The PDK used here is ASAP7 with modified .lib files: the timing, capacitance and power values were changed, while the .lef, .gds and wire RC files are unchanged. All results below are for the modified .lib, and differ from what the original PDK gives.

**src/rtl/fm_mon_arbiter_if.sv**
```systemverilog
// rtl/fm_mon_arbiter_if.sv - bus bundle for fm_mon_arbiter; out_ts exists only when FM_ARB_TIMESTAMP_EN is defined
interface fm_mon_arbiter_if #(
    parameter int N_SRC  = 4,
    parameter int DATA_W = 32,
    parameter int SRC_W  = (N_SRC > 2) ? $clog2(N_SRC) : 1
);
    logic [N_SRC*DATA_W-1:0] src_data;
    logic [N_SRC-1:0]        src_vld;
    logic [N_SRC-1:0]        src_mask;
    logic [DATA_W-1:0]       out_data;
    logic [SRC_W-1:0]        out_src;
    logic                    out_vld;
    logic                    out_ready;
    logic [N_SRC-1:0]        ovf_sticky;
    logic                    ovf_clr;
    logic [N_SRC-1:0]        fifo_empty;
`ifdef FM_ARB_TIMESTAMP_EN
    logic [15:0]             out_ts;
`endif

    modport master (
        output src_data, src_vld, src_mask, out_ready, ovf_clr,
        input  out_data, out_src, out_vld, ovf_sticky, fifo_empty
`ifdef FM_ARB_TIMESTAMP_EN
        , input out_ts
`endif
    );

    modport slave (
        input  src_data, src_vld, src_mask, out_ready, ovf_clr,
        output out_data, out_src, out_vld, ovf_sticky, fifo_empty
`ifdef FM_ARB_TIMESTAMP_EN
        , output out_ts
`endif
    );
endinterface

```
**src/rtl/fm_mon_arbiter.sv**
```systemverilog
// rtl/fm_mon_arbiter.sv - round-robin arbiter of N_SRC fm monitor streams into one channel; FM_ARB_TIMESTAMP_EN adds 16-bit capture timestamps
module fm_mon_arbiter #(
    parameter int N_SRC      = 4,
    parameter int DATA_W     = 32,
    parameter int FIFO_DEPTH = 4
) (
    input logic            clk,
    input logic            rst,
    fm_mon_arbiter_if.slave bus
);
    localparam int SRC_W = (N_SRC > 2) ? $clog2(N_SRC) : 1;
    localparam int PTR_W = $clog2(FIFO_DEPTH);
    localparam int CNT_W = PTR_W + 1;
`ifdef FM_ARB_TIMESTAMP_EN
    localparam int TS_W    = 16;
    localparam int ENTRY_W = DATA_W + TS_W;
`else
    localparam int ENTRY_W = DATA_W;
`endif

    typedef enum logic {S_EMPTY, S_HOLD} state_t;

    state_t             state_q, state_d;
    logic [ENTRY_W-1:0] mem [N_SRC][FIFO_DEPTH];
    logic [PTR_W-1:0]   wr_ptr [N_SRC];
    logic [PTR_W-1:0]   rd_ptr [N_SRC];
    logic [CNT_W-1:0]   count  [N_SRC];
    logic [ENTRY_W-1:0] wr_entry [N_SRC];
    logic [ENTRY_W-1:0] rd_entry;
    logic [N_SRC-1:0]   full, nonempty, push, pop, ovf_set, ovf_q;
    logic [SRC_W-1:0]   last_grant, gnt_idx, out_src_q;
    logic               gnt_found, pop_en;
    logic [DATA_W-1:0]  out_data_q;
`ifdef FM_ARB_TIMESTAMP_EN
    logic [TS_W-1:0]    ts_cnt, out_ts_q;
`endif

    // FIFO status derived from the registered occupancy counts
    always_comb begin
        for (int i = 0; i < N_SRC; i++) begin
            full[i]     = (count[i] == CNT_W'(FIFO_DEPTH));
            nonempty[i] = (count[i] != '0);
        end
    end

    // Round-robin search starting just after the last granted source
    always_comb begin
        gnt_found = 1'b0;
        gnt_idx   = '0;
        for (int k = 1; k <= N_SRC; k++) begin
            if (!gnt_found && nonempty[(int'(last_grant) + k) % N_SRC]) begin
                gnt_found = 1'b1;
                gnt_idx   = SRC_W'((int'(last_grant) + k) % N_SRC);
            end
        end
    end

    // Output stage next state: load when empty, reload on transfer, freeze on stall
    always_comb begin
        state_d = state_q;
        pop_en  = 1'b0;
        case (state_q)
            S_EMPTY: begin
                if (gnt_found) begin
                    pop_en  = 1'b1;
                    state_d = S_HOLD;
                end
            end
            S_HOLD: begin
                if (bus.out_ready) begin
                    if (gnt_found) pop_en = 1'b1;
                    else           state_d = S_EMPTY;
                end
            end
            default: state_d = S_EMPTY;
        endcase
    end

    // Decode the single pop onto the granted FIFO
    always_comb begin
        for (int i = 0; i < N_SRC; i++) begin
            pop[i] = pop_en && (gnt_idx == SRC_W'(i));
        end
    end

    // Push acceptance and overflow detection; a pop frees the slot of a full FIFO this cycle
    always_comb begin
        for (int i = 0; i < N_SRC; i++) begin
            push[i]    = bus.src_vld[i] & bus.src_mask[i] & (~full[i] | pop[i]);
            ovf_set[i] = bus.src_vld[i] & bus.src_mask[i] & full[i] & ~pop[i];
`ifdef FM_ARB_TIMESTAMP_EN
            wr_entry[i] = {ts_cnt, bus.src_data[i*DATA_W +: DATA_W]};
`else
            wr_entry[i] = bus.src_data[i*DATA_W +: DATA_W];
`endif
        end
    end

    assign rd_entry = mem[gnt_idx][rd_ptr[gnt_idx]];

    // FIFO storage; contents need no reset because counts gate every read
    always_ff @(posedge clk) begin
        for (int i = 0; i < N_SRC; i++) begin
            if (push[i]) mem[i][wr_ptr[i]] <= wr_entry[i];
        end
    end

    // FIFO pointers and occupancy counts
    always_ff @(posedge clk or posedge rst) begin
        if (rst) begin
            for (int i = 0; i < N_SRC; i++) begin
                wr_ptr[i] <= '0;
                rd_ptr[i] <= '0;
                count[i]  <= '0;
            end
        end else begin
            for (int i = 0; i < N_SRC; i++) begin
                if (push[i]) wr_ptr[i] <= wr_ptr[i] + PTR_W'(1);
                if (pop[i])  rd_ptr[i] <= rd_ptr[i] + PTR_W'(1);
                if (push[i] && !pop[i])      count[i] <= count[i] + CNT_W'(1);
                else if (!push[i] && pop[i]) count[i] <= count[i] - CNT_W'(1);
            end
        end
    end

    // Output stage state and grant history; pointer starts at the top so source 0 wins first
    always_ff @(posedge clk or posedge rst) begin
        if (rst) begin
            state_q    <= S_EMPTY;
            last_grant <= SRC_W'(N_SRC - 1);
        end else begin
            state_q <= state_d;
            if (pop_en) last_grant <= gnt_idx;
        end
    end

    // Output register loads the popped entry together with its source tag
    always_ff @(posedge clk or posedge rst) begin
        if (rst) begin
            out_data_q <= '0;
            out_src_q  <= '0;
`ifdef FM_ARB_TIMESTAMP_EN
            out_ts_q   <= '0;
`endif
        end else if (pop_en) begin
            out_data_q <= rd_entry[DATA_W-1:0];
            out_src_q  <= gnt_idx;
`ifdef FM_ARB_TIMESTAMP_EN
            out_ts_q   <= rd_entry[ENTRY_W-1 -: TS_W];
`endif
        end
    end

    // Sticky overflow flags; a new overflow in the clear cycle keeps its bit set
    always_ff @(posedge clk or posedge rst) begin
        if (rst) ovf_q <= '0;
        else     ovf_q <= ovf_set | (ovf_q & ~{N_SRC{bus.ovf_clr}});
    end

`ifdef FM_ARB_TIMESTAMP_EN
    // Free-running capture counter, wraps naturally at 16 bits
    always_ff @(posedge clk or posedge rst) begin
        if (rst) ts_cnt <= '0;
        else     ts_cnt <= ts_cnt + TS_W'(1);
    end

    assign bus.out_ts = out_ts_q;
`endif

    assign bus.out_data   = out_data_q;
    assign bus.out_src    = out_src_q;
    assign bus.out_vld    = (state_q == S_HOLD);
    assign bus.ovf_sticky = ovf_q;
    assign bus.fifo_empty = ~nonempty;
endmodule
```
**src/flat_wrapper.sv**
```systemverilog
// flat-port wrapper written by rule: the top's interface ports become plain ports
module fm_mon_arbiter_flat 
#(
    parameter int N_SRC      = 4,
    parameter int DATA_W     = 32,
    parameter int FIFO_DEPTH = 4
)
  (clk, rst, bus_src_data, bus_src_vld, bus_src_mask, bus_out_ready, bus_ovf_clr, bus_out_data, bus_out_src, bus_out_vld, bus_ovf_sticky, bus_fifo_empty);
  fm_mon_arbiter_if #(.N_SRC(N_SRC), .DATA_W(DATA_W)) bus_i ();
  input logic clk;
  input logic rst;
  input wire logic [$bits(bus_i.src_data)-1:0] bus_src_data;
  input wire logic [$bits(bus_i.src_vld)-1:0] bus_src_vld;
  input wire logic [$bits(bus_i.src_mask)-1:0] bus_src_mask;
  input wire logic [$bits(bus_i.out_ready)-1:0] bus_out_ready;
  input wire logic [$bits(bus_i.ovf_clr)-1:0] bus_ovf_clr;
  output wire logic [$bits(bus_i.out_data)-1:0] bus_out_data;
  output wire logic [$bits(bus_i.out_src)-1:0] bus_out_src;
  output wire logic [$bits(bus_i.out_vld)-1:0] bus_out_vld;
  output wire logic [$bits(bus_i.ovf_sticky)-1:0] bus_ovf_sticky;
  output wire logic [$bits(bus_i.fifo_empty)-1:0] bus_fifo_empty;
  assign bus_i.src_data = bus_src_data;
  assign bus_i.src_vld = bus_src_vld;
  assign bus_i.src_mask = bus_src_mask;
  assign bus_i.out_ready = bus_out_ready;
  assign bus_i.ovf_clr = bus_ovf_clr;
  assign bus_out_data = bus_i.out_data;
  assign bus_out_src = bus_i.out_src;
  assign bus_out_vld = bus_i.out_vld;
  assign bus_ovf_sticky = bus_i.ovf_sticky;
  assign bus_fifo_empty = bus_i.fifo_empty;
  fm_mon_arbiter #(.N_SRC(N_SRC), .DATA_W(DATA_W), .FIFO_DEPTH(FIFO_DEPTH)) u_core (.clk(clk), .rst(rst), .bus(bus_i));
endmodule
```
**config.mk**
```make
export PLATFORM = asap7
export DESIGN_NAME = fm_mon_arbiter_flat
export DESIGN_NICKNAME = d
export VERILOG_FILES = /design/src/rtl/fm_mon_arbiter_if.sv /design/src/rtl/fm_mon_arbiter.sv /design/src/flat_wrapper.sv
export SDC_FILE = /design/constraint.sdc
export NUM_CORES = 1
export LEC_CHECK = 0
export BC_NLDM_LIB_FILES = /design/modified/asap7sc7p5t_AO_RVT_FF_nldm_211120.lib /design/modified/asap7sc7p5t_INVBUF_RVT_FF_nldm_220122.lib /design/modified/asap7sc7p5t_OA_RVT_FF_nldm_211120.lib /design/modified/asap7sc7p5t_SIMPLE_RVT_FF_nldm_211120.lib /design/modified/asap7sc7p5t_SEQ_RVT_FF_nldm_220123.lib
export BUFFER_PORTS_ARGS = -buffer_cell BUFx2_ASAP7_75t_R
export CORE_MARGIN = 2.5
export CORE_UTILIZATION = 55
export CORNER = BC
export DETAILED_ROUTE_END_ITERATION = 12
export PLACE_DENSITY = 0.78
export SLEW_MARGIN = 25
export SYNTH_ARGS = -nofsm -noshare
export SYNTH_HDL_FRONTEND = slang
export SYNTH_SLANG_ARGS = --single-unit
```
**constraint.sdc**
```tcl
# times in ps, capacitances in fF
create_clock -name clk -period 210 [get_ports clk]
set_input_delay 10.5 -clock clk [delete_from_list [all_inputs] [get_ports clk]]
set_output_delay 10.5 -clock clk [all_outputs]
set_load 1 [all_outputs]
```
**asap7_excerpts/config.mk**
```make
# Excerpt of asap7/config.mk
# The design's config.mk overrides what is set with ?=.
export DONT_USE_CELLS          = *x1p*_ASAP7* *xp*_ASAP7*
export DONT_USE_CELLS          += SDF* ICG*
export IO_PLACER_H             ?= M4
export IO_PLACER_V             ?= M5
export MIN_ROUTING_LAYER       ?= M2
export MIN_CLK_ROUTING_LAYER   ?= M4
export MAX_ROUTING_LAYER       ?= M7
```
**asap7_excerpts/tech.lef**
```lef
# Excerpt of asap7/lef/asap7_tech_1x_201209.lef
LAYER M1
  TYPE ROUTING ;
  DIRECTION VERTICAL ;
  PITCH 0.036 ;
  WIDTH 0.018 ;
END M1
LAYER M2
  TYPE ROUTING ;
  DIRECTION HORIZONTAL ;
  WIDTH 0.018 ;
  PITCH 0.045 0.036 ;
END M2
LAYER M3
  TYPE ROUTING ;
  DIRECTION VERTICAL ;
  PITCH 0.036 ;
  WIDTH 0.018 ;
END M3
LAYER M4
  TYPE ROUTING ;
  DIRECTION HORIZONTAL ;
  PITCH 0.048 ;
  WIDTH 0.024 ;
END M4
LAYER M5
  TYPE ROUTING ;
  DIRECTION VERTICAL ;
  PITCH 0.048 ;
  WIDTH 0.024 ;
END M5
LAYER M6
  TYPE ROUTING ;
  DIRECTION HORIZONTAL ;
  PITCH 0.064 ;
  WIDTH 0.032 ;
END M6
LAYER M7
  TYPE ROUTING ;
  DIRECTION VERTICAL ;
  PITCH 0.064 ;
  WIDTH 0.032 ;
  TYPE ROUTING ;
  DIRECTION VERTICAL ;
END M7
# Excerpt of asap7/lef/asap7sc7p5t_28_R_1x_220121a.lef
SITE asap7sc7p5t
  CLASS CORE ;
  SIZE 0.054 BY 0.270 ;
END asap7sc7p5t
```
**asap7_excerpts/setRC.tcl**
```tcl
# Excerpt of asap7/setRC.tcl
# Resistance in kohm and capacitance in fF, per um of wire. Final timing uses extracted values instead.
set_layer_rc -layer M2 -resistance 4.62311E-02 -capacitance 1.84542E-01
set_layer_rc -layer M3 -resistance 3.63251E-02 -capacitance 1.53955E-01
set_layer_rc -layer M4 -resistance 2.03083E-02 -capacitance 1.89434E-01
set_layer_rc -layer M5 -resistance 1.93005E-02 -capacitance 1.71593E-01
set_layer_rc -layer M6 -resistance 1.18619E-02 -capacitance 1.76146E-01
set_layer_rc -layer M7 -resistance 1.25311E-02 -capacitance 1.47030E-01
set_wire_rc -signal -resistance 3.23151E-02 -capacitance 1.73323E-01
set_wire_rc -clock -resistance 5.13971E-02 -capacitance 1.44549E-01
```
**asap7_excerpts/modified/cells.lib**
```liberty
/* modified .lib (not the original values) */
/* An excerpt, not the whole library; the values are the modified ones that the flow read. Cells:
   for some kinds of gate, the type with the most instances after synthesis. Some cells of the worst
   setup path after synthesis are included. Some of that path's arcs have their delay table, with
   only the index points near the path's slews and loads. Further tables are examples, with their
   first few index points only. Units and nominal conditions, the same in each file, are given once.
   Other cells, attributes and tables are omitted. */
/* /design/modified/asap7sc7p5t_AO_RVT_FF_nldm_211120.lib (modified) */
library (asap7sc7p5t_AO_RVT_FF_nldm_211120) {
  delay_model : table_lookup;
  capacitive_load_unit (1,ff);
  leakage_power_unit : "1pW";
  time_unit : "1ps";
  voltage_unit : "1V";
  nom_voltage : 0.77;
  lu_table_template (delay_template_7x7_x1) {
    variable_1 : input_net_transition;
    variable_2 : total_output_net_capacitance;
  }
  cell (AOI21x1_ASAP7_75t_R) {
    area : 0.11664;
    leakage_power () {
      value : 74.3292;
    }
    pin (Y) {
      direction : output;
      function : "(!A1 * !B) + (!A2 * !B)";
      max_capacitance : 23.04;
      timing () {
        related_pin : "A1";
        timing_sense : negative_unate;
        timing_type : combinational;
        cell_rise (delay_template_7x7_x1) {
          index_1 ("5, 10");
          index_2 ("0.36, 0.72");
          values ( \
            "5.01324, 5.88367", \
            "5.80301, 6.77067" \
          );
        }
      }
    }
    pin (A1) {
      direction : input;
      capacitance : 1.47535;
    }
    pin (A2) {
      direction : input;
      capacitance : 1.29683;
    }
    pin (B) {
      direction : input;
      capacitance : 1.47753;
    }
  }
}
/* /design/modified/asap7sc7p5t_INVBUF_RVT_FF_nldm_220122.lib (modified) */
library (asap7sc7p5t_INVBUF_RVT_FF_nldm_211120) {
  lu_table_template (delay_template_7x7_x1) {
    variable_1 : input_net_transition;
    variable_2 : total_output_net_capacitance;
  }
  cell (BUFx2_ASAP7_75t_R) {
    area : 0.0729;
    leakage_power () {
      value : 70.4527;
    }
    pin (Y) {
      direction : output;
      function : "A";
      max_capacitance : 92.16;
    }
    pin (A) {
      direction : input;
      capacitance : 0.761695;
    }
  }
  cell (BUFx6f_ASAP7_75t_R) {
    area : 0.1458;
    pin (Y) {
      direction : output;
      function : "A";
      max_capacitance : 184.32;
      timing () {
        related_pin : "A";
        timing_sense : positive_unate;
        timing_type : combinational;
        cell_fall (delay_template_7x7_x1) {
          index_1 ("10, 20, 40");
          index_2 ("5.76, 11.52, 23.04");
          values ( \
            "10.9384, 12.9539, 16.4959", \
            "13.2018, 15.1804, 18.7204", \
            "16.4907, 18.561, 22.1774" \
          );
        }
      }
    }
    pin (A) {
      direction : input;
      capacitance : 1.75977;
    }
  }
  cell (INVx1_ASAP7_75t_R) {
    area : 0.04374;
    leakage_power () {
      value : 35.5517;
    }
    pin (Y) {
      direction : output;
      function : "!A";
      max_capacitance : 46.08;
    }
    pin (A) {
      direction : input;
      capacitance : 0.834134;
    }
  }
  cell (INVx2_ASAP7_75t_R) {
    area : 0.05832;
    pin (Y) {
      direction : output;
      function : "!A";
      max_capacitance : 92.16;
      timing () {
        related_pin : "A";
        timing_sense : negative_unate;
        timing_type : combinational;
        cell_fall (delay_template_7x7_x1) {
          index_1 ("20, 40");
          index_2 ("1.44, 2.88");
          values ( \
            "5.48172, 7.67961", \
            "6.87938, 9.84968" \
          );
        }
      }
    }
    pin (A) {
      direction : input;
      capacitance : 1.61095;
    }
  }
}
/* /design/modified/asap7sc7p5t_OA_RVT_FF_nldm_211120.lib (modified) */
library (asap7sc7p5t_OA_RVT_FF_nldm_211120) {
  lu_table_template (delay_template_7x7_x1) {
    variable_1 : input_net_transition;
    variable_2 : total_output_net_capacitance;
  }
  power_lut_template (power_template_7x7_x1) {
    variable_1 : input_transition_time;
    variable_2 : total_output_net_capacitance;
  }
  cell (OA21x2_ASAP7_75t_R) {
    area : 0.10206;
    leakage_power () {
      value : 68.6679;
    }
    pin (Y) {
      direction : output;
      function : "(A1 * B) + (A2 * B)";
      max_capacitance : 92.16;
      internal_power () {
        related_pin : "B";
        when : "(!A1 * A2)";
        rise_power (power_template_7x7_x1) {
          index_1 ("5, 10");
          index_2 ("1.44, 2.88, 5.76");
          values ( \
            "0.212256, 0.222079, 0.233025", \
            "0.206488, 0.215659, 0.227187" \
          );
        }
      }
    }
    pin (A1) {
      direction : input;
      capacitance : 0.655458;
    }
    pin (A2) {
      direction : input;
      capacitance : 0.687399;
    }
    pin (B) {
      direction : input;
      capacitance : 0.6745;
    }
  }
  cell (OA31x2_ASAP7_75t_R) {
    area : 0.2187;
    pin (Y) {
      direction : output;
      function : "(A1 * B1) + (A2 * B1) + (A3 * B1)";
      max_capacitance : 92.16;
      timing () {
        related_pin : "A1";
        timing_sense : positive_unate;
        timing_type : combinational;
        cell_fall (delay_template_7x7_x1) {
          index_1 ("10, 20");
          index_2 ("2.88, 5.76, 11.52");
          values ( \
            "16.1405, 19.4091, 25.0956", \
            "17.4041, 20.6627, 26.3581" \
          );
        }
      }
    }
    pin (A1) {
      direction : input;
      capacitance : 1.03547;
    }
    pin (A2) {
      direction : input;
      capacitance : 1.04004;
    }
    pin (A3) {
      direction : input;
      capacitance : 1.22821;
    }
    pin (B1) {
      direction : input;
      capacitance : 0.589534;
    }
  }
}
/* /design/modified/asap7sc7p5t_SIMPLE_RVT_FF_nldm_211120.lib (modified) */
library (asap7sc7p5t_SIMPLE_RVT_FF_nldm_250407) {
  lu_table_template (delay_template_7x7) {
    variable_1 : input_net_transition;
    variable_2 : total_output_net_capacitance;
  }
  power_lut_template (power_template_7x7) {
    variable_1 : input_transition_time;
    variable_2 : total_output_net_capacitance;
  }
  cell (AND3x1_ASAP7_75t_R) {
    area : 0.08748;
    cell_leakage_power : 68.9961;
    leakage_power () {
      value : 68.9961;
    }
    pin (Y) {
      direction : output;
      function : "(A * B * C)";
      max_capacitance : 46.08;
      timing () {
        related_pin : "A";
        timing_sense : positive_unate;
        timing_type : combinational;
        cell_rise (delay_template_7x7) {
          index_1 ("5, 10, 20");
          index_2 ("0.72, 1.44");
          values ( \
            "12.0258, 13.9803", \
            "12.9845, 14.9281", \
            "14.8849, 16.8388" \
          );
        }
      }
    }
    pin (A) {
      direction : input;
      capacitance : 0.927717;
    }
    pin (B) {
      direction : input;
      capacitance : 0.869675;
    }
    pin (C) {
      direction : input;
      capacitance : 0.916492;
    }
  }
  cell (NAND2x1_ASAP7_75t_R) {
    area : 0.08748;
    cell_leakage_power : 67.9112;
    leakage_power () {
      value : 67.9112;
    }
    pin (Y) {
      direction : output;
      function : "(!A) + (!B)";
      max_capacitance : 46.08;
      timing () {
        related_pin : "B";
        timing_sense : negative_unate;
        timing_type : combinational;
        cell_rise (delay_template_7x7) {
          index_1 ("10, 20, 40");
          index_2 ("0.72, 1.44");
          values ( \
            "7.72583, 9.81723", \
            "9.94574, 12.7116", \
            "13.1964, 16.8201" \
          );
        }
      }
      internal_power () {
        related_pin : "B";
        rise_power (power_template_7x7) {
          index_1 ("5, 10, 20");
          index_2 ("0.72, 1.44, 2.88");
          values ( \
            "0.243452, 0.266172, 0.28696", \
            "0.222043, 0.241755, 0.264682", \
            "0.214474, 0.226266, 0.242087" \
          );
        }
      }
    }
    pin (A) {
      direction : input;
      capacitance : 1.44583;
    }
    pin (B) {
      direction : input;
      capacitance : 1.44794;
    }
  }
  cell (NOR2x1_ASAP7_75t_R) {
    area : 0.08748;
    cell_leakage_power : 26.6063;
    leakage_power () {
      value : 26.6063;
    }
    pin (Y) {
      direction : output;
      function : "(!A * !B)";
      max_capacitance : 46.08;
      timing () {
        related_pin : "A";
        timing_sense : negative_unate;
        timing_type : combinational;
        cell_rise (delay_template_7x7) {
          index_1 ("5, 10");
          index_2 ("0.72, 1.44");
          values ( \
            "6.52121, 8.33682", \
            "7.69256, 9.56612" \
          );
        }
      }
    }
    pin (A) {
      direction : input;
      capacitance : 1.12212;
    }
    pin (B) {
      direction : input;
      capacitance : 1.13732;
    }
  }
  cell (OR3x1_ASAP7_75t_R) {
    area : 0.08748;
    pin (Y) {
      direction : output;
      function : "(A) + (B) + (C)";
      max_capacitance : 46.08;
      timing () {
        related_pin : "B";
        timing_sense : positive_unate;
        timing_type : combinational;
        cell_fall (delay_template_7x7) {
          index_1 ("10, 20, 40");
          index_2 ("0.72, 1.44");
          values ( \
            "15.6116, 17.5811", \
            "17.3056, 19.2735", \
            "20.0104, 22.043" \
          );
        }
      }
    }
    pin (A) {
      direction : input;
      capacitance : 0.784434;
    }
    pin (B) {
      direction : input;
      capacitance : 0.735824;
    }
    pin (C) {
      direction : input;
      capacitance : 0.775522;
    }
  }
  cell (OR4x1_ASAP7_75t_R) {
    area : 0.10206;
    cell_leakage_power : 66.2414;
    leakage_power () {
      value : 66.2414;
    }
    pin (Y) {
      direction : output;
      function : "(A) + (B) + (C) + (D)";
      max_capacitance : 46.08;
    }
    pin (A) {
      direction : input;
      capacitance : 0.788316;
    }
    pin (B) {
      direction : input;
      capacitance : 0.736374;
    }
    pin (C) {
      direction : input;
      capacitance : 0.734801;
    }
    pin (D) {
      direction : input;
      capacitance : 0.756532;
    }
  }
  cell (TIEHIx1_ASAP7_75t_R) {
    area : 0.04374;
    cell_leakage_power : 0.873494;
    leakage_power () {
      value : 0.873494;
    }
    pin (H) {
      direction : output;
      function : "1";
    }
  }
  cell (XNOR2x2_ASAP7_75t_R) {
    area : 0.16038;
    cell_leakage_power : 140.472;
    leakage_power () {
      value : 140.472;
    }
    pin (Y) {
      direction : output;
      function : "(A * B) + (!A * !B)";
      max_capacitance : 92.16;
      timing () {
        related_pin : "A";
        timing_sense : non_unate;
        timing_type : combinational;
        cell_rise (delay_template_7x7) {
          index_1 ("5, 10, 20");
          index_2 ("1.44, 2.88");
          values ( \
            "13.8927, 15.4118", \
            "14.6668, 16.1895", \
            "16.0216, 17.5425" \
          );
        }
      }
    }
    pin (A) {
      direction : input;
      capacitance : 1.43938;
    }
    pin (B) {
      direction : input;
      capacitance : 1.34907;
    }
  }
}
/* /design/modified/asap7sc7p5t_SEQ_RVT_FF_nldm_220123.lib (modified) */
library (asap7sc7p5t_SEQ_RVT_FF_nldm_220123) {
  lu_table_template (delay_template_7x7) {
    variable_1 : input_net_transition;
    variable_2 : total_output_net_capacitance;
  }
  power_lut_template (passive_power_template_7x1) {
    variable_1 : input_transition_time;
  }
  cell (DFFASRHQNx1_ASAP7_75t_R) {
    area : 0.37908;
    pin (QN) {
      direction : output;
      function : "IQN";
      max_capacitance : 46.08;
      timing () {
        related_pin : "CLK";
        timing_sense : non_unate;
        timing_type : rising_edge;
        cell_fall (delay_template_7x7) {
          index_1 ("5, 10, 20");
          index_2 ("5.76, 11.52, 23.04");
          values ( \
            "37.2173, 47.471, 65.7745", \
            "38.2304, 48.4837, 66.7715", \
            "40.0818, 50.3333, 68.6176" \
          );
        }
      }
    }
    pin (CLK) {
      direction : input;
      capacitance : 0.493089;
    }
    pin (D) {
      direction : input;
      capacitance : 0.61096;
    }
    pin (RESETN) {
      direction : input;
      capacitance : 0.786851;
    }
    pin (SETN) {
      direction : input;
      capacitance : 1.14117;
    }
    ff (IQN,IQNN) {
      clear : "!SETN";
      clocked_on : "CLK";
      next_state : "!D";
      preset : "!RESETN";
    }
  }
  cell (DFFHQNx1_ASAP7_75t_R) {
    area : 0.2916;
    leakage_power () {
      value : 110.01;
    }
    pin (QN) {
      direction : output;
      function : "IQN";
      max_capacitance : 46.08;
    }
    pin (CLK) {
      direction : input;
      capacitance : 0.51157;
      internal_power () {
        when : "(!D * !QN)";
        fall_power (passive_power_template_7x1) {
          index_1 ("5, 10");
          values ( \
            "0.868626, 0.861615" \
          );
        }
      }
    }
    pin (D) {
      direction : input;
      capacitance : 0.608923;
    }
    ff (IQN,IQNN) {
      clocked_on : "CLK";
      next_state : "!D";
    }
  }
}
```
(results with the modified .lib)
== Yosys cells after proc, flatten, opt, wreduce, memory -nomap -nowiden ==
Memories as Yosys holds them, arrays and structs flattened.
Cells that the tools add are included.

* Latch bits: 0
* Output and inout bits: 43
* Memories kept: 1
* RAM bits: 512
* Input bits: 140
* Register bits: 69
* Memory bits (read-only): 0

{| class="wikitable"
|+ Memory list
! memory !! words !! bits a word !! rd ports !! clocked after Yosys merged registers in !! wr ports !! RTL line !! source
|-
| u_core.mem || 4 || 128 || 1 || 0 || 4 || fm_mon_arbiter.sv:24 || <nowiki>logic [ENTRY_W-1:0] mem [N_SRC][FIFO_DEPTH];</nowiki>
|}

* Divide/modulo/power cells: 0
* $add $sub $neg: 20
* $mul: 0
* Mux-type cells: 55
* Bitwise operators: 43
* Reductions and logical operators: 43
* Shifts and indexed selects: 0
* Eq/ne operators: 7
* Magnitude comparators: 14

{| class="wikitable"
|+ Operator list
! operator !! number
|-
| 2-to-1 mux 128 bit || 4
|-
| demux 32 bit (select 2 bit) || 4
|-
| 2-to-1 mux 32 bit || 6
|-
| binary-select mux 32 bit (select 2 bit) || 1
|-
| 2-to-1 mux 3 bit || 8
|-
| adder 2 x 1 -> 2 bit, second input constant || 10
|-
| logical AND 1 bit || 19
|-
| 2-to-1 mux 1 bit || 19
|-
| >= comparator 3 bit, second input constant || 6
|-
| inverter 2 -> 3 bit || 6
|-
| AND 1 bit || 16
|-
| less-than comparator 3 x 4 -> 1 bit, second input constant || 4
|-
| adder 3 x 1 -> 3 bit, second input constant || 4
|-
| == test 3 bit, second input constant || 4
|-
| less-than comparator 3 x 1 -> 1 bit, second input constant || 4
|-
| 2-to-1 mux 2 bit || 6
|-
| nonzero test 3 bit || 4
|-
| subtractor 3 x 1 -> 3 bit, second input constant || 4
|-
| logical NOT 1 bit || 11
|-
| inverter 1 bit || 9
|-
| binary-select mux 1 bit (select 2 bit) || 4
|-
| inverter 4 bit || 2
|-
| nonzero test 2 bit || 4
|-
| OR reduction 2 bit || 4
|-
| other kinds (10) || 19
|}

== Longest topological paths before layout ==
* Word-level depth: 26
* Mapped depth: 12
* Mapped depth without buffers: 8

== Worst setup path after synthesis ==
No wires, ideal clock.

* Path type: reg-to-reg
* Start: register u_core.count[10] (netlist name)
* End: memory u_core.mem[0][100] (netlist name)
* Path buffers: 3
* Data arrival time: 219.1 ps
* Period minus slack after synthesis: 228.9 ps
* Setup time: 9.8 ps
* Path slack: -18.9 ps
* Required time: 200.2 ps
* Cell stages (with the launch flop): 12
* Path through: DFFASRHQNx1 > NAND3x2 > INVx2 > OA211x2 > OR3x1 > BUFx3 > OA31x2 > OR4x1 > BUFx3 > BUFx6f > NAND2x1 > OA21x2

{| class="wikitable"
|+ RTL lines
! element !! RTL line !! source
|-
| start: declaration || fm_mon_arbiter.sv:27 || <nowiki>logic [CNT_W-1:0] count [N_SRC];</nowiki>
|-
| start signal: indexed assignment || fm_mon_arbiter.sv:120 || <nowiki>if (push[i] && !pop[i]) count[i] <= count[i] + CNT_W'(1);</nowiki>
|-
| start signal: indexed assignment || fm_mon_arbiter.sv:121 || <nowiki>else if (!push[i] && pop[i]) count[i] <= count[i] - CNT_W'(1);</nowiki>
|-
| end: declaration || fm_mon_arbiter.sv:24 ||
|}

== Cells and area after synthesis, for the excerpt's cell types ==
{| class="wikitable"
|+ Cells by type
! cell type !! number !! total area (sq um)
|-
| OA21x2 || 547 || 55.827
|-
| NAND2x1 || 520 || 45.490
|-
| DFFHQNx1 || 512 || 149.299
|-
| INVx1 || 323 || 14.128
|-
| AND3x1 || 264 || 23.095
|-
| OR4x1 || 211 || 21.535
|-
| BUFx2 || 210 || 15.309
|-
| DFFASRHQNx1 || 69 || 26.157
|-
| AOI21x1 || 67 || 7.815
|-
| BUFx6f || 30 || 4.374
|-
| XNOR2x2 || 20 || 3.208
|-
| OR3x1 || 11 || 0.962
|-
| NOR2x1 || 9 || 0.787
|-
| OA31x2 || 4 || 0.875
|-
| INVx2 || 3 || 0.175
|-
| TIEHIx1 || 1 || 0.044
|-
| other types (24) || 293 || 40.926
|-
| all cells || 3094 || 410.004
|}

== Cell delays on the worst setup path before layout ==
No wires, ideal clock.

* Path type: reg-to-reg
* Launch clock arrival: 0.0 ps

{| class="wikitable"
|+ Arc by arc
! cell type !! arc !! edge in and out !! input transition (ps) !! load (fF) !! cell delay (ps) !! arrival at the output (ps)
|-
| DFFASRHQNx1 || CLK to QN || rise to fall || 0.0 || 8.50 || 41.1 || 41.1
|-
| NAND3x2 || B to Y || fall to rise || 35.0 || 3.34 || 21.0 || 62.1
|-
| INVx2 || A to Y || rise to fall || 24.4 || 2.32 || 7.2 || 69.3
|-
| OA211x2 || C to Y || fall to fall || 8.7 || 3.73 || 25.4 || 94.7
|-
| OR3x1 || B to Y || fall to fall || 13.2 || 0.92 || 16.7 || 111.4
|-
| BUFx3 || A to Y || fall to fall || 7.4 || 8.28 || 14.1 || 125.5
|-
| OA31x2 || A1 to Y || fall to fall || 12.3 || 4.95 || 18.8 || 144.3
|-
| OR4x1 || D to Y || fall to fall || 14.2 || 0.92 || 21.3 || 165.6
|-
| BUFx3 || A to Y || fall to fall || 8.8 || 13.34 || 17.5 || 183.1
|-
| BUFx6f || A to Y || fall to fall || 18.2 || 14.48 || 15.7 || 198.8
|-
| NAND2x1 || B to Y || fall to rise || 11.6 || 0.67 || 7.9 || 206.7
|-
| OA21x2 || B to Y || rise to rise || 11.0 || 0.61 || 12.4 || 219.1
|}

* Data arrival time: 219.1 ps
* Required time: 200.2 ps
* Path slack: -18.9 ps

(results with the modified .lib)
==> results.cfg <==
[power_and_ir_drop]
comb_power_share_pct = 58.1
clkPwrFrac_pct = 7.3
pwr-share-seq_pct = 34.6
switching_power_uw = 14600
p_leak_uw = 0.331
p_sw_share_pct = 42.4
p_per_area_nw_per_um2 = 62200
ir_drop_mv = 26.4
power.internal_uw = 19800

[cts]
htree_levels = 1
clk_path_buf_depth = 3
clkSlewWorstSetupHoldPaths_ps = 15
numCtsBuffers = 25
clkLatencyLatePin_ps = 67
clkSinkCount = 581
root_buffer = BUFx8
cts_tree = done

[route]
m3_length_mm = 6.60
routedWlPerCell_um = 2.87
ant_nets = 0
routed_wl_mm = 12.9
drc = 0
drt_iter0_drc = 979
vias = 35500
drt_pass1_iterations = 4
vias_per_cell = 7.92
drt-m2-wl_mm = 3.84
routed-wl-m4_mm = 1.97

[floorplan]
start_util_pct = 55.8
fp-row-count = 100
die_area_um2 = 1040
die_w_um = 32.3
die_h_um = 32.3
ios = 183
core_um2 = 735

[timing]
post-route-period-util_pct = 119
fin_ws_ps = -40.6
relSlewSlack_pct = 65.5
max_freq_mhz = 3990
whs_ps = -0.0944
finalSetupViolCount = 563
fin_skew_ps = 14.6
hold_viol = 2
drv_slew = 0
tightest_slew_ps = 110
rsz0062_at_grt = true
period_needed_ps = 251

[yosys]
synth_cell_type_count = 40
async_flop_share_pct = 11.9
yosysWarnings = 1
ys_ff_latch = 581
ys_seq_area_share_pct = 42.8
syn_avg_cell_area_um2 = 0.133
ys_dominant_reg_cell = DFFHQNx1
syn_area_um2 = 410
postSynthCellCount = 3094

[finish]
final_core_util_pct = 75.4
final_design_area_no_fill_um2 = 554
regArea_um2 = 175
multi_input_area_um2 = 217
nFillCells = 2902
diodes = 0
layout_commonest_cell = BUFx2
nets = 4351
syn_to_final_growth_pct = 35.1
drive_gt1_share_pct = 57.7
final_cell_mix = BUFx2, OA21x2, DFFHQNx1

[grt]
grt_max_degree = 52
grt_pass1_wl_mm = 17.9
gr-total-overflow = 0
grt_pass1_vias = 31800
grt_usage_pct = 13.3

[placed_design]
portBuffers = 182
placed_cell_area_um2 = 454
place_congestion = 0.600
dpl.hpwl_mm = 8.02

[critical_path]
endpoint_kind = register
path_class = register to register
cp-start-kind = register
required_ps = 261
crit_fanout = 8
crit_arrival_ps = 302

[run_status]
status = finished, violations left
violations = hold timing, setup timing

[min_path]
hold_path.class = primary input to register

[run]
cap_violations = 0
[cell families (layout without fill, tap and decap cells)]
group / after synthesis / after routing / synth area share, %
XOR/XNOR: 26 / 26 / 1.02
AND/OR/NAND/NOR: 1039 / 1039 / 23.2
flip-flops: 581 / 581 / 42.8
buffers and inverters: 606 / 1673 / 9.20
AO/OA/AOI/OAI: 841 / 842 / 23.8
other: 1 / 69 / 0.0107
[cells in the mapped netlist (2+ instances only)]
master | number | area share, %
INVx2 | 3 | 0.043
DFFHQNx1 | 512 | 36
DFFASRHQNx1 | 69 | 6.4
BUFx6f | 30 | 1.1
AND4x1 | 5 | 0.12
OA222x2 | 32 | 1.4
OA21x2 | 547 | 14
BUFx4f | 9 | 0.26
NAND2x1 | 520 | 11
INVx1 | 323 | 3.4
OA211x2 | 98 | 2.8
OA31x2 | 4 | 0.21
AND3x1 | 264 | 5.6
AO211x2 | 3 | 0.17
NAND3x2 | 4 | 0.28
AND2x2 | 5 | 0.11
BUFx2 | 210 | 3.7
XOR2x2 | 6 | 0.23
OAI21x1 | 5 | 0.14
XNOR2x2 | 20 | 0.78
AOI221x1 | 33 | 1.6
AO21x1 | 7 | 0.15
NOR2x1 | 9 | 0.19
AO32x1 | 7 | 0.20
OR3x1 | 11 | 0.23
AO31x2 | 2 | 0.11
OR2x2 | 7 | 0.15
AOI211x1 | 32 | 1.4
BUFx3 | 30 | 0.64
AOI21x1 | 67 | 1.9
OR4x1 | 211 | 5.3
[repair_timing]
| item | in CTS | in global routing |
|---|---|---|
| gates resized for setup | 216 | 279 |
| hold buffers | 662 | 0 |
| hold endpoints to repair | 575 | 0 |
| setup endpoints to repair | 560 | 564 |
| gates cloned | 28 | 23 |
| pin swaps | 33 | 76 |
| setup buffers | 40 | 63 |
[critical path, cell delays in order (launching register included)]
cell and delay (ps):
DFFASRHQNx1 31, BUFx3 13, NAND3x2 14, INVx2 6, OA211x2 23, OR3x2 29, OA31x2 22, OR4x2 32
BUFx6f 13, BUFx12f 10, NAND2x2 13, OA21x2 13
[routing by layer]
layer	share of wire [%]	up-vias	track usage, %
M1	-	12700	-
M7	0.0078	-	0
M4	15	360	3.69
M6	0.023	2	0
M2	30	19100	29.1
M3	51	3227	29.0
M5	3.5	6	2.76
[power groups by stage]
stage	Sequential (uW)	Combinational [uW]	Clock (uW)
5_1_grt	12000	20500	2580
2_1_floorplan	11400	14600	0
3_3_place_gp	11600	17100	0
3_5_place_dp	11600	17300	0
6_report	11900	20000	2510
4_1_cts	11600	18500	2470
[registers in the layout, indices dropped and copies added, names as in the netlist]
name,cells
u_core.bus.out_data,32
u_core.count,12
u_core.last_grant,2
u_core.wr_ptr,8
u_core.rd_ptr,8
u_core.bus.out_src,2
u_core.mem,512
u_core.bus.out_vld,1
u_core.bus.ovf_sticky,4
[metrics by stage]
| step | setup TNS, ps | power (uW) | setup WS, ps | instances |
|---|---|---|---|---|
| after floorplan | -4674 | 26100 | -12.0 | 3162 |
| after global placement | -7450 | 28700 | -24.1 | 3631 |
| after detailed placement | -8634 | 28900 | -26.1 | 3631 |
| after CTS | -9335 | 32600 | -25.1 | 4406 |
| after global routing | -14881 | 35000 | -38.5 | 4481 |
| final | -15122 | 34400 | -40.6 | 4481 |
[area by class of cell]
| type | instances | share of cell area, % |
|---|---|---|
| Clock buffer | 34 | 1.58 |
| Clock inverter | 12 | 0.208 |
| Inverter | 327 | 2.60 |
| Multi-Input combinational cell | 1907 | 39.2 |
| Sequential cell | 581 | 31.7 |
| Tap cell | 251 | 1.32 |
| Tie cell | 69 | 0.545 |
| Timing Repair Buffer | 1300 | 22.8 |
[final timing paths]
kind | cells past startpoint | end | slack [ps] | startpoint
worst max-delay path | 11 | u_core.mem[0][17]$_DFFE_PP_ | -41 | u_core.count[11]$_DFFE_PP0P_
worst min-delay path | 6 | u_core.mem[2][52]$_DFFE_PP_ | -0.09 | bus_src_data[84]
worst max register to register | 11 | u_core.mem[0][17]$_DFFE_PP_ | -41 | u_core.count[11]$_DFFE_PP0P_
worst min register to register | 1 | u_core.bus.out_src[1]$_DFFE_PP0P_ | 27 | u_core.bus.out_src[1]$_DFFE_PP0P_
max in group asynchronous | 8 | u_core.bus.out_data[15]$_DFFE_PP0P_ | 159 | rst
min in group asynchronous | 8 | u_core.count[9]$_DFFE_PP0P_ | 0.2 | rst
Power figures use the tool's default switching activity.
